### src/rtl/mem_pkg.sv
// Shared definitions for the mem_bank block.
// Holds the FSM state enumeration and the default word/address widths.
package mem_pkg;

    localparam int unsigned DEFAULT_DATA_W = 8;
    localparam int unsigned DEFAULT_ADDR_W = 3;

    typedef enum logic [1:0] {
        CLEAR = 2'd0,
        IDLE  = 2'd1,
        RESP  = 2'd2
    } state_t;

endpackage

### src/rtl/mem_bank_if.sv
// Request/response bus of mem_bank.
// master: issues requests, consumes responses (testbench / client side)
// slave : accepts requests, produces read responses (mem_bank side)
// Signals: req_valid/req_ready/req_we/req_addr/req_wdata, rsp_valid/rsp_ready/rsp_rdata
interface mem_bank_if
    import mem_pkg::*;
#(
    parameter int unsigned DATA_W = DEFAULT_DATA_W,
    parameter int unsigned ADDR_W = DEFAULT_ADDR_W
);
    logic              req_valid;
    logic              req_ready;
    logic              req_we;
    logic [ADDR_W-1:0] req_addr;
    logic [DATA_W-1:0] req_wdata;
    logic              rsp_valid;
    logic              rsp_ready;
    logic [DATA_W-1:0] rsp_rdata;

    modport master (
        output req_valid, req_we, req_addr, req_wdata, rsp_ready,
        input  req_ready, rsp_valid, rsp_rdata
    );

    modport slave (
        input  req_valid, req_we, req_addr, req_wdata, rsp_ready,
        output req_ready, rsp_valid, rsp_rdata
    );
endinterface

### src/rtl/mem_bank_array.sv
// Word storage for mem_bank: one write port, one synchronous read port, no reset.
// Ports: clk; we/waddr/wdata (write); re/raddr (read enable/address); rdata (registered read data,
// updated only when re is high so it holds between reads).
module mem_bank_array #(
    parameter int unsigned DATA_W = 8,
    parameter int unsigned ADDR_W = 3
) (
    input  logic              clk,
    input  logic              we,
    input  logic [ADDR_W-1:0] waddr,
    input  logic [DATA_W-1:0] wdata,
    input  logic              re,
    input  logic [ADDR_W-1:0] raddr,
    output logic [DATA_W-1:0] rdata
);
    localparam int unsigned DEPTH = 1 << ADDR_W;

    logic [DATA_W-1:0] mem [DEPTH];

    // Storage is zeroed by the controller's clear sweep, never by reset
    always_ff @(posedge clk) begin
        if (we) begin
            mem[waddr] <= wdata;
        end
        if (re) begin
            rdata <= mem[raddr];
        end
    end
endmodule

### src/rtl/mem_bank.sv
// Single-port memory bank with valid/ready request and response channels and a
// clear sweep that zeroes every word after reset and on clr_req.
// Ports: clk, rst_n (async active-low); bus (mem_bank_if.slave request/response);
// clr_req (zero whole array); init_done (sticky: array cleared since reset).
module mem_bank
    import mem_pkg::*;
#(
    parameter int unsigned DATA_W = DEFAULT_DATA_W,
    parameter int unsigned ADDR_W = DEFAULT_ADDR_W
) (
    input  logic       clk,
    input  logic       rst_n,
    mem_bank_if.slave  bus,
    input  logic       clr_req,
    output logic       init_done
);
    localparam int unsigned DEPTH = 1 << ADDR_W;

    state_t            state;
    logic [ADDR_W-1:0] clr_cnt;
    logic              rsp_valid_q;
    logic              rd_seen;      // read register holds real data (not reset-able itself)

    logic              slot_free_c;  // IDLE, or RESP whose response is taken this edge
    logic              ready_c;
    logic              accept_c;
    logic              clr_go_c;
    logic              arr_we_c;
    logic [ADDR_W-1:0] arr_waddr_c;
    logic [DATA_W-1:0] arr_wdata_c;
    logic              arr_re_c;
    logic [DATA_W-1:0] arr_rdata;

    // Handshake decode from registered state plus the qualifying inputs
    always_comb begin
        slot_free_c = (state == IDLE) || ((state == RESP) && bus.rsp_ready);
        ready_c     = slot_free_c && !clr_req;
        accept_c    = bus.req_valid && ready_c;
        clr_go_c    = slot_free_c && clr_req;
    end

    // Array port steering: the sweep owns the write port while clearing
    always_comb begin
        arr_we_c    = 1'b0;
        arr_waddr_c = bus.req_addr;
        arr_wdata_c = bus.req_wdata;
        arr_re_c    = accept_c && !bus.req_we;
        if (state == CLEAR) begin
            arr_we_c    = 1'b1;
            arr_waddr_c = clr_cnt;
            arr_wdata_c = '0;
        end else if (accept_c && bus.req_we) begin
            arr_we_c = 1'b1;
        end
    end

    // Control FSM, clear counter and response flags
    always_ff @(posedge clk or negedge rst_n) begin
        if (!rst_n) begin
            state       <= CLEAR;
            clr_cnt     <= '0;
            rsp_valid_q <= 1'b0;
            rd_seen     <= 1'b0;
            init_done   <= 1'b0;
        end else begin
            case (state)
                CLEAR: begin
                    clr_cnt <= clr_cnt + ADDR_W'(1);
                    if (clr_cnt == ADDR_W'(DEPTH - 1)) begin
                        state     <= IDLE;
                        init_done <= 1'b1;
                    end
                end
                IDLE, RESP: begin
                    if (clr_go_c) begin
                        state       <= CLEAR;
                        clr_cnt     <= '0;
                        rsp_valid_q <= 1'b0;
                    end else if (accept_c && !bus.req_we) begin
                        state       <= RESP;
                        rsp_valid_q <= 1'b1;
                        rd_seen     <= 1'b1;
                    end else if (slot_free_c) begin
                        state       <= IDLE;
                        rsp_valid_q <= 1'b0;
                    end
                end
                default: begin
                    state <= CLEAR;
                    clr_cnt <= '0;
                    rsp_valid_q <= 1'b0;
                end
            endcase
        end
    end

    assign bus.req_ready = ready_c;
    assign bus.rsp_valid = rsp_valid_q;
    // Read register has no reset, so present zero until the first read loads it
    assign bus.rsp_rdata = rd_seen ? arr_rdata : '0;

    mem_bank_array #(
        .DATA_W (DATA_W),
        .ADDR_W (ADDR_W)
    ) u_array (
        .clk   (clk),
        .we    (arr_we_c),
        .waddr (arr_waddr_c),
        .wdata (arr_wdata_c),
        .re    (arr_re_c),
        .raddr (bus.req_addr),
        .rdata (arr_rdata)
    );
endmodule

### src/flat_wrapper.sv
// flat-port wrapper written by rule: the top's interface ports become plain ports
module mem_bank_flat import mem_pkg::*;
#(
    parameter int unsigned DATA_W = DEFAULT_DATA_W,
    parameter int unsigned ADDR_W = DEFAULT_ADDR_W
)
  (clk, rst_n, clr_req, init_done, bus_req_valid, bus_req_we, bus_req_addr, bus_req_wdata, bus_rsp_ready, bus_req_ready, bus_rsp_valid, bus_rsp_rdata);
  mem_bank_if #(.DATA_W(DATA_W), .ADDR_W(ADDR_W)) bus_i ();
  input  logic clk;
  input  logic rst_n;
  input  logic clr_req;
  output logic init_done;
  input wire logic [$bits(bus_i.req_valid)-1:0] bus_req_valid;
  input wire logic [$bits(bus_i.req_we)-1:0] bus_req_we;
  input wire logic [$bits(bus_i.req_addr)-1:0] bus_req_addr;
  input wire logic [$bits(bus_i.req_wdata)-1:0] bus_req_wdata;
  input wire logic [$bits(bus_i.rsp_ready)-1:0] bus_rsp_ready;
  output wire logic [$bits(bus_i.req_ready)-1:0] bus_req_ready;
  output wire logic [$bits(bus_i.rsp_valid)-1:0] bus_rsp_valid;
  output wire logic [$bits(bus_i.rsp_rdata)-1:0] bus_rsp_rdata;
  assign bus_i.req_valid = bus_req_valid;
  assign bus_i.req_we = bus_req_we;
  assign bus_i.req_addr = bus_req_addr;
  assign bus_i.req_wdata = bus_req_wdata;
  assign bus_i.rsp_ready = bus_rsp_ready;
  assign bus_req_ready = bus_i.req_ready;
  assign bus_rsp_valid = bus_i.rsp_valid;
  assign bus_rsp_rdata = bus_i.rsp_rdata;
  mem_bank #(.DATA_W(DATA_W), .ADDR_W(ADDR_W)) u_core (.clk(clk), .rst_n(rst_n), .bus(bus_i), .clr_req(clr_req), .init_done(init_done));
endmodule
### config.mk
export PLATFORM = asap7
export DESIGN_NAME = mem_bank_flat
export DESIGN_NICKNAME = d
export VERILOG_FILES = /design/src/rtl/mem_pkg.sv /design/src/rtl/mem_bank_if.sv /design/src/rtl/mem_bank_array.sv /design/src/rtl/mem_bank.sv /design/src/flat_wrapper.sv
export SDC_FILE = /design/constraint.sdc
export NUM_CORES = 1
export LEC_CHECK = 0
export ABC_AREA = 1
export BUFFER_PORTS_ARGS = -buffer_cell BUFx2_ASAP7_75t_R
export CAP_MARGIN = 10
export CORE_MARGIN = 1
export CORE_UTILIZATION = 28
export CORNER = BC
export CTS_CLUSTER_DIAMETER = 40
export DETAILED_ROUTE_END_ITERATION = 8
export PLACE_DENSITY_LB_ADDON = 0.25
export SYNTH_ARGS = -nofsm -noshare
export SYNTH_HDL_FRONTEND = slang
export SYNTH_SLANG_ARGS = --single-unit
### constraint.sdc
# times in ps, capacitances in fF
create_clock -name clk -period 660 [get_ports clk]
set_input_delay 198 -clock clk [delete_from_list [all_inputs] [get_ports clk]]
set_output_delay 198 -clock clk [all_outputs]
set_load 5 [all_outputs]
### Word level (Yosys, flattened, before mapping)

Memory sizes are Yosys's and may differ from the RTL's. A register that Yosys moved wholly into a read port is not among the register bits.
Cells that the tools add are included.

* output and inout bits: 11
* memories kept: 1
* memory bits (writable): 64
* bits in registers: 8
* logic and storage cells: 48

Memories
* u_core.u_array.mem: words 8, bits a word 8, rd ports 1, clocked after Yosys merged registers in 1, wr ports 1, RTL line mem_bank_array.sv:18 `logic [DATA_W-1:0] mem [DEPTH];`

* bitwise gates (word level): 2
* equality and inequality tests: 6
* add/sub/neg operators: 1
* multiplexer cells: 18
* reduce and logical (&&, ||, !) cells: 15

Operators with widths (count)
* 8-bit 2-to-1 mux: 2
* 2-bit 2-to-1 mux: 4
* 1-bit 2-to-1 mux: 7
* 1-bit logical AND: 6
* 3-bit 2-to-1 mux: 2
* 3-bit one-hot mux with 2 select lines: 1
* 2-bit AND reduction: 3
* 4-bit by 1-bit != test with 1-bit output, second input constant: 1
* 2-bit one-hot mux with 2 select lines: 1
* 3-bit by 1-bit adder with 3-bit output, second input constant: 1
* 3-bit equality test, second input constant: 1
* 3-bit AND reduction: 1
* 2-bit by 1-bit equality test with 1-bit output, second input constant: 1
* 2-bit equality test, second input constant: 1
* 1-bit zero test: 2
* 2-bit zero test: 1
* 2-bit by 1-bit != test with 1-bit output, second input constant: 1
* 2-bit != test, second input constant: 1
* 1-bit NOT: 2
* 1-bit one-hot mux with 2 select lines: 1
* 2-bit OR reduction: 1
* 1-bit logical OR: 1

### Logic depth before layout (Yosys ltp)

Gate-level depths: netlist of run 1.

* depth in word-level cells: 10
* depth in mapped cells: 9

### Modules after synthesis

A second synthesis of run 1 with hierarchy kept.

* cells, all modules: 475
* area total of the unflattened synthesis: 63.773 um^2

Modules (own cells, without submodules)
* mem_bank_array: sequential area each 20.995 um^2, cells an instance 403, area an instance 55.389 um^2, times used 1
* mem_bank: sequential area each 3.033 um^2, cells an instance 72, area an instance 8.384 um^2, times used 1

### Least setup slack after synthesis of run 1

No wires, ideal clock.

* path type: input to output
* from: input bus_rsp_ready
* to: output bus_req_ready
* arrival: 248.6 ps
* stages: 3
* path slack: 213.4 ps
* buffers on the path: 0
* path through: INVx1 OA21x2 NOR2x1

* cells in the longest elaborated chain, start to end: 3

RTL lines
* from (decl): RTL line flat_wrapper.sv:17 `input wire logic [$bits(bus_i.rsp_ready)-1:0] bus_rsp_ready;`
* 1-bit logical AND: RTL line mem_bank.sv:36 `slot_free_c = (state == IDLE) || ((state == RESP) && bus.rsp_ready);`
* 1-bit logical OR: RTL line mem_bank.sv:36
* 1-bit logical AND: RTL line mem_bank.sv:37 `ready_c = slot_free_c && !clr_req;`
* to (decl): RTL line flat_wrapper.sv:18 `output wire logic [$bits(bus_i.req_ready)-1:0] bus_req_ready;`

Every way passes these cells.

### Final worst setup path of run 1

Same ends and word-level chain as after synthesis.

==> results of run 1 <==
==> path summary, 6_finish.rpt <==
check,depth (start not counted),end
max in group asynchronous,1,u_core.clr_cnt[2]
max reg2reg,7,u_core.u_array.mem[4][6]
min reg2reg,1,u_core.init_done
min in group asynchronous,1,u_core.init_done
min,1,u_core.init_done
max,5,bus_req_ready
==> registers in the layout, summed over array words and instances (netlist names) <==
name,count
u_core.bus.rsp_valid,1
u_core.clr_cnt,3
u_core.init_done,1
u_core.rd_seen,1
u_core.state,2
u_core.u_array.mem,64
u_core.u_array.rdata,8
==> layout make-up <==
class	instances	area, sq um	area share [%]
flip-flops and latches	80	24.0	31.3
well taps	118	3.44	4.48
inverters	85	4.04	5.26
tie cells	8	0.350	0.456
repair buffers	29	2.26	2.95
multi-input cells	366	41.2	53.7
clock buffers	12	1.14	1.48
clock inverters	4	0.262	0.342
==> cells by family after synthesis <==
family	after synthesis	synth area share, %
DFF	80	33.1
and+or+nand+nor	185	30.8
AOI/OAI and AO/OA	180	25.7
buffers and inverters	126	10.2
xor gates and xnor gates	1	0.221
other	1	0.0602
==> metal layers <==
metal	global-route usage [%]	vias up	share of wire, %
M1	-	1854	-
M2	14.5	2565	45
M3	11.0	152	48
M4	1.64	26	4.9
M5	1.52	0	2.0
M6	0	0	0
M7	0	-	0
==> power by group through the flow <==
stage	registers, mW	logic [mW]	clock network, mW
6_report	0.364	0.611	0.106
4_1_cts	0.364	0.615	0.108
3_3_place_gp	0.371	0.609	0
2_1_floorplan	0.363	0.577	0
3_5_place_dp	0.372	0.614	0
5_1_grt	0.368	0.638	0.113
==> stage by stage <==
step	instance area (sq um)	util (%)
after floorplan	73.0	-
after global placement	75.3	29.5
after detailed placement	75.3	29.5
after CTS	76.7	30.0
after global routing	76.7	30.0
final	76.7	30.0
==> cells in the mapped netlist (all sizes together) <==
master / number
AND3: 2
NOR3: 2
AND2: 9
BUF: 41
OA21: 1
XOR2: 1
NAND3: 66
NOR2: 19
TIEHI: 1
AO32: 1
OR4: 1
DFFASRHQN: 8
NAND2: 84
OR3: 2
AO21: 80
OAI21: 77
DFFHQN: 72
INV: 85
AOI21: 21
==> flow_summary.json, run 1 <==
{
  "status": "finished, final reports clean",
  "cts_hold_buf": 0,
  "dr_total_vias": 4597,
  "grt_pass1_vias": 4321,
  "slowest_stage": "OA21x2",
  "setup_violations": 0,
  "wl_m2_um": 688,
  "crit_path_end_kind": "output port",
  "rsz0062_at_grt": "no",
  "die-height_um": 18.1,
  "drive_gt1_share_pct": 13.9,
  "overflow": 0,
  "power.total_mw": 1.08,
  "ios": 28,
  "drcViolationCount": 0,
  "hold_viol": 0,
  "synthDistinctLibCells": 29,
  "synth-seq-area-share_pct": 33.1,
  "p_seq_share_pct": 33.7,
  "cts_htree_levels": 3,
  "dr_wl_m3_um": 742,
  "path_buf_inv": 3,
  "synthTopCellsByArea": "DFFHQNx1 29%, NAND3x1 15%, OAI21x1 12%, AO21x1 9.6%, NAND2x1 8.5%",
  "drt-pass1-iter-count": 4,
  "n_antenna_cell": 0,
  "post-dp-hpwl_mm": 1.06,
  "clkTransAtPathRegs_ps": 19,
  "cap_violations": 0,
  "avgRoutedWirePerCell_um": 2.19,
  "die_w_um": 18.1,
  "yosys.area.top_type": "DFFHQNx1",
  "gp_congestion": 0.560,
  "cpMostUsedCell": "BUFx2",
  "die-area_sq_um": 328,
  "r2r_start": "u_core.state[1]",
  "vias_per_cell": 6.55,
  "cts_setup_buffers": 0,
  "io_buffers": 27,
  "preCtsSetupSlack_ps": 187,
  "drt_iter0_markers": 112,
  "worst_pin_slew_ps": 190,
  "ir_worst_vdd_mv": 5.03,
  "synth_cells": 573,
  "cp_cell_sequence": "BUFx2 -> INVx1 -> OA21x2 -> NOR2x1 -> BUFx2",
  "yosysWarnings": 1,
  "synth_top_area_share_pct": 28.9,
  "cts.sinks": 80,
  "initial_utilization_pct": 28.4,
  "cts_tree": "built",
  "arrival_ps": 276,
  "internal-power_mw": 0.521,
  "cp-start-kind": "primary input",
  "synth-seq-cells": 80,
  "wl_m4_um": 76,
  "p_leak_nw": 43.0,
  "crit_path_max_fanout": 3,
  "fin_hold_ws_ps": 38.1,
  "finalMaxSlewViolations": 0,
  "fin_ws_ps": 186,
  "grt_first_pass_wirelength_mm": 2.37,
  "fin_crit_sh_pct": 71.8,
  "syn2layout_area_growth_pct": 5.58,
  "grt_usage_pct": 5.87,
  "cp-startpoint": "bus_rsp_ready",
  "r2r_slack_ps": 351,
  "post_cts_resized": 0,
  "min_period_ps": 474,
  "drtAntennaViolNets": 0,
  "power_frac_clock_pct": 9.8,
  "p_switching_mw": 0.559,
  "maxSlewHeadroom_pct": 40.7,
  "rows": 59,
  "mostFrequentLayoutCells": "80 x INVx1, 80 x AO21x1, 77 x OAI21x1",
  "placed_cells": 686,
  "power.density_nw_per_um2": 14100,
  "grt_max_degree": 51,
  "hold_class": "register to register",
  "clk_latency_ps": 49,
  "cp_slowest_stage_delay_ps": 22,
  "combPwrFrac_pct": 56.5,
  "fin_nets": 596,
  "avgSynthCellArea_sq_um": 0.127,
  "p_sw_share_pct": 51.8,
  "critPathTopFamily": "buffers and inverters",
  "core_area_sq_um": 255,
  "clock_skew_ps": 3.87,
  "finalSetupTns_ps": 0,
  "critPathKind": "primary input to output port",
  "clock.fmax_mhz": 2110,
  "cts_buffer_depth": 2,
  "drt_wl_total_mm": 1.54,
  "numCtsBuffers": 9,
  "fin_cells": 702,
  "cp.required_ps": 462,
  "hold_start": "u_core.init_done",
  "nFillCells": 1185,
  "root_buffer": "BUFx4",
  "syn_area_sq_um": 72.7
}
(Power assumes the default switching activity.)
==> run 2: changes to the inputs <==
==> constraint.sdc (replaced) <==
# times in ps, capacitances in fF
create_clock -name clk -period 400 [get_ports clk]
set_input_delay 120 -clock clk [delete_from_list [all_inputs] [get_ports clk]]
set_output_delay 120 -clock clk [all_outputs]
set_load 5 [all_outputs]
==> flow_summary.json, run 2 (synthesis gave the netlist of run 1 again) <==
{
  "rsz0062_at_grt": "no",
  "crit_path_max_fanout": 3,
  "cp_cell_sequence": "BUFx2 -> INVx1 -> OA21x2 -> NOR2x1 -> BUFx2",
  "drt_iter0_markers": 86,
  "multi_input_area_sq_um": 41.2,
  "cts_hold_buf": 0,
  "setup_violations": 0,
  "fin_cells": 708,
  "p_switching_mw": 0.941,
  "cts_setup_buffers": 0,
  "arrival_ps": 198,
  "avgRoutedWirePerCell_um": 2.26,
  "drt_wl_total_mm": 1.60,
  "gp_congestion": 0.558,
  "hold_viol": 0,
  "post_cts_resized": 0,
  "status": "finished, final reports clean",
  "drtAntennaViolNets": 0,
  "cp.required_ps": 280,
  "placed_cells": 692,
  "maxSlewHeadroom_pct": 56.6,
  "p_seq_share_pct": 32.2,
  "placed_cell_area_sq_um": 76.0,
  "root_buffer": "BUFx4",
  "drt-pass1-iter-count": 4,
  "power.density_nw_per_um2": 23900,
  "grt_usage_pct": 6.05,
  "power_frac_clock_pct": 12.6,
  "grt_pass1_vias": 4438,
  "mostFrequentLayoutCells": "80 x AO21x1, 79 x INVx1, 77 x OAI21x1",
  "clock.fmax_mhz": 3150,
  "combPwrFrac_pct": 55.3,
  "fin_nets": 602,
  "fin_ws_ps": 82.1,
  "post-dp-hpwl_mm": 1.12,
  "slowest_stage": "OA21x2",
  "cap_violations": 0,
  "die-height_um": 18.1,
  "p_sw_share_pct": 50.6,
  "wl_m4_um": 72,
  "die_w_um": 18.1,
  "rows": 59,
  "grt_first_pass_wirelength_mm": 2.42,
  "overflow": 0,
  "dr_total_vias": 4702,
  "nFillCells": 1194,
  "numCtsBuffers": 9,
  "cts_buffer_depth": 2,
  "hold_class": "register to register",
  "wl_m2_um": 714,
  "cts_htree_levels": 3,
  "ir_worst_vdd_mv": 6.92,
  "worst_pin_slew_ps": 139,
  "cts.sinks": 80,
  "n_antenna_cell": 0,
  "drcViolationCount": 0,
  "internal-power_mw": 0.921,
  "largest-register": "u_core.u_array.mem",
  "reg_top3": "u_core.u_array.mem (64), u_core.u_array.rdata (8), u_core.clr_cnt (3)",
  "ios": 28,
  "cp-start-kind": "primary input",
  "io_buffers": 27,
  "clk_latency_ps": 50,
  "vias_per_cell": 6.64,
  "critPathKind": "primary input to output port",
  "initial_utilization_pct": 28.4,
  "finalMaxSlewViolations": 0,
  "cp_slowest_stage_delay_ps": 22,
  "cpMostUsedCell": "BUFx2",
  "largest_reg_flops": 64,
  "finalSetupTns_ps": 0,
  "regArea_sq_um": 24.0,
  "clkTransAtPathRegs_ps": 21,
  "cts_tree": "built",
  "min_period_ps": 318,
  "syn2layout_area_growth_pct": 7.32,
  "crit_path_end_kind": "output port",
  "grt_max_degree": 34,
  "fin_hold_ws_ps": 37.9,
  "p_leak_nw": 44.4,
  "fin_crit_sh_pct": 79.5,
  "preCtsSetupSlack_ps": 62.6,
  "final_common_cell": "AO21x1",
  "dr_wl_m3_um": 776,
  "fin_area_sq_um": 78.0,
  "drive_gt1_share_pct": 14.9,
  "die-area_sq_um": 328,
  "clock_skew_ps": 4.14,
  "core_area_sq_um": 255
}
## run 2: cell types whose count changed in the layout (fill, tap and decap cells not counted), sizes merged
cell | before | now
INV | 89 | 88
BUF | 41 | 48
## run 2: layout make-up
cell class,instances,area share (%)
Multi-Input combinational cell,366,52.8
Sequential cell,80,30.8
Inverter,85,5.18
Tap cell,118,4.41
Timing Repair Buffer,35,3.72
Clock buffer,13,2.28
Tie cell,8,0.449
Clock inverter,3,0.318
## run 2: per-layer routing
layer  part of all wire, %  track usage [%]
M3                      49             11.7
M4                     4.5             1.47
M7                       0                0
M6                       0                0
M2                      45             14.7
M5                     2.3             1.68
## run 2: critical path, delay by kind of cell
family	cells	cell delay, ps
compound gates	1	22
buf+inv	3	43
simple gates	1	12
## run 2: path summary, 6_finish.rpt
kind | start | end | slack, ps | cells after the start
setup / recovery | bus_rsp_ready | bus_req_ready | 82 | 5
hold / removal | u_core.init_done | u_core.init_done | 38 | 1
setup reg to reg | u_core.state[1] | u_core.u_array.mem[5][2] | 96 | 8
hold reg to reg | u_core.init_done | u_core.init_done | 38 | 1
max in group asynchronous | rst_n | u_core.clr_cnt[0] | 322 | 1
min in group asynchronous | rst_n | u_core.init_done | 64 | 1
## run 2: power groups by stage
| stage | Sequential, mW | Clock, mW | Combinational (mW) |
|---|---|---|---|
| after floorplan | 0.599 | 0 | 0.952 |
| after global placement | 0.613 | 0 | 1.02 |
| after detailed placement | 0.614 | 0 | 1.03 |
| after CTS | 0.600 | 0.236 | 1.03 |
| after global routing | 0.606 | 0.244 | 1.07 |
| final | 0.599 | 0.234 | 1.03 |
## run 2: stage by stage
stage	utilization [%]	total power, mW
after global placement	29.7	1.64
after CTS	30.5	1.87
final	30.5	1.86
after detailed placement	29.7	1.64
after floorplan	-	1.55
after global routing	30.5	1.92
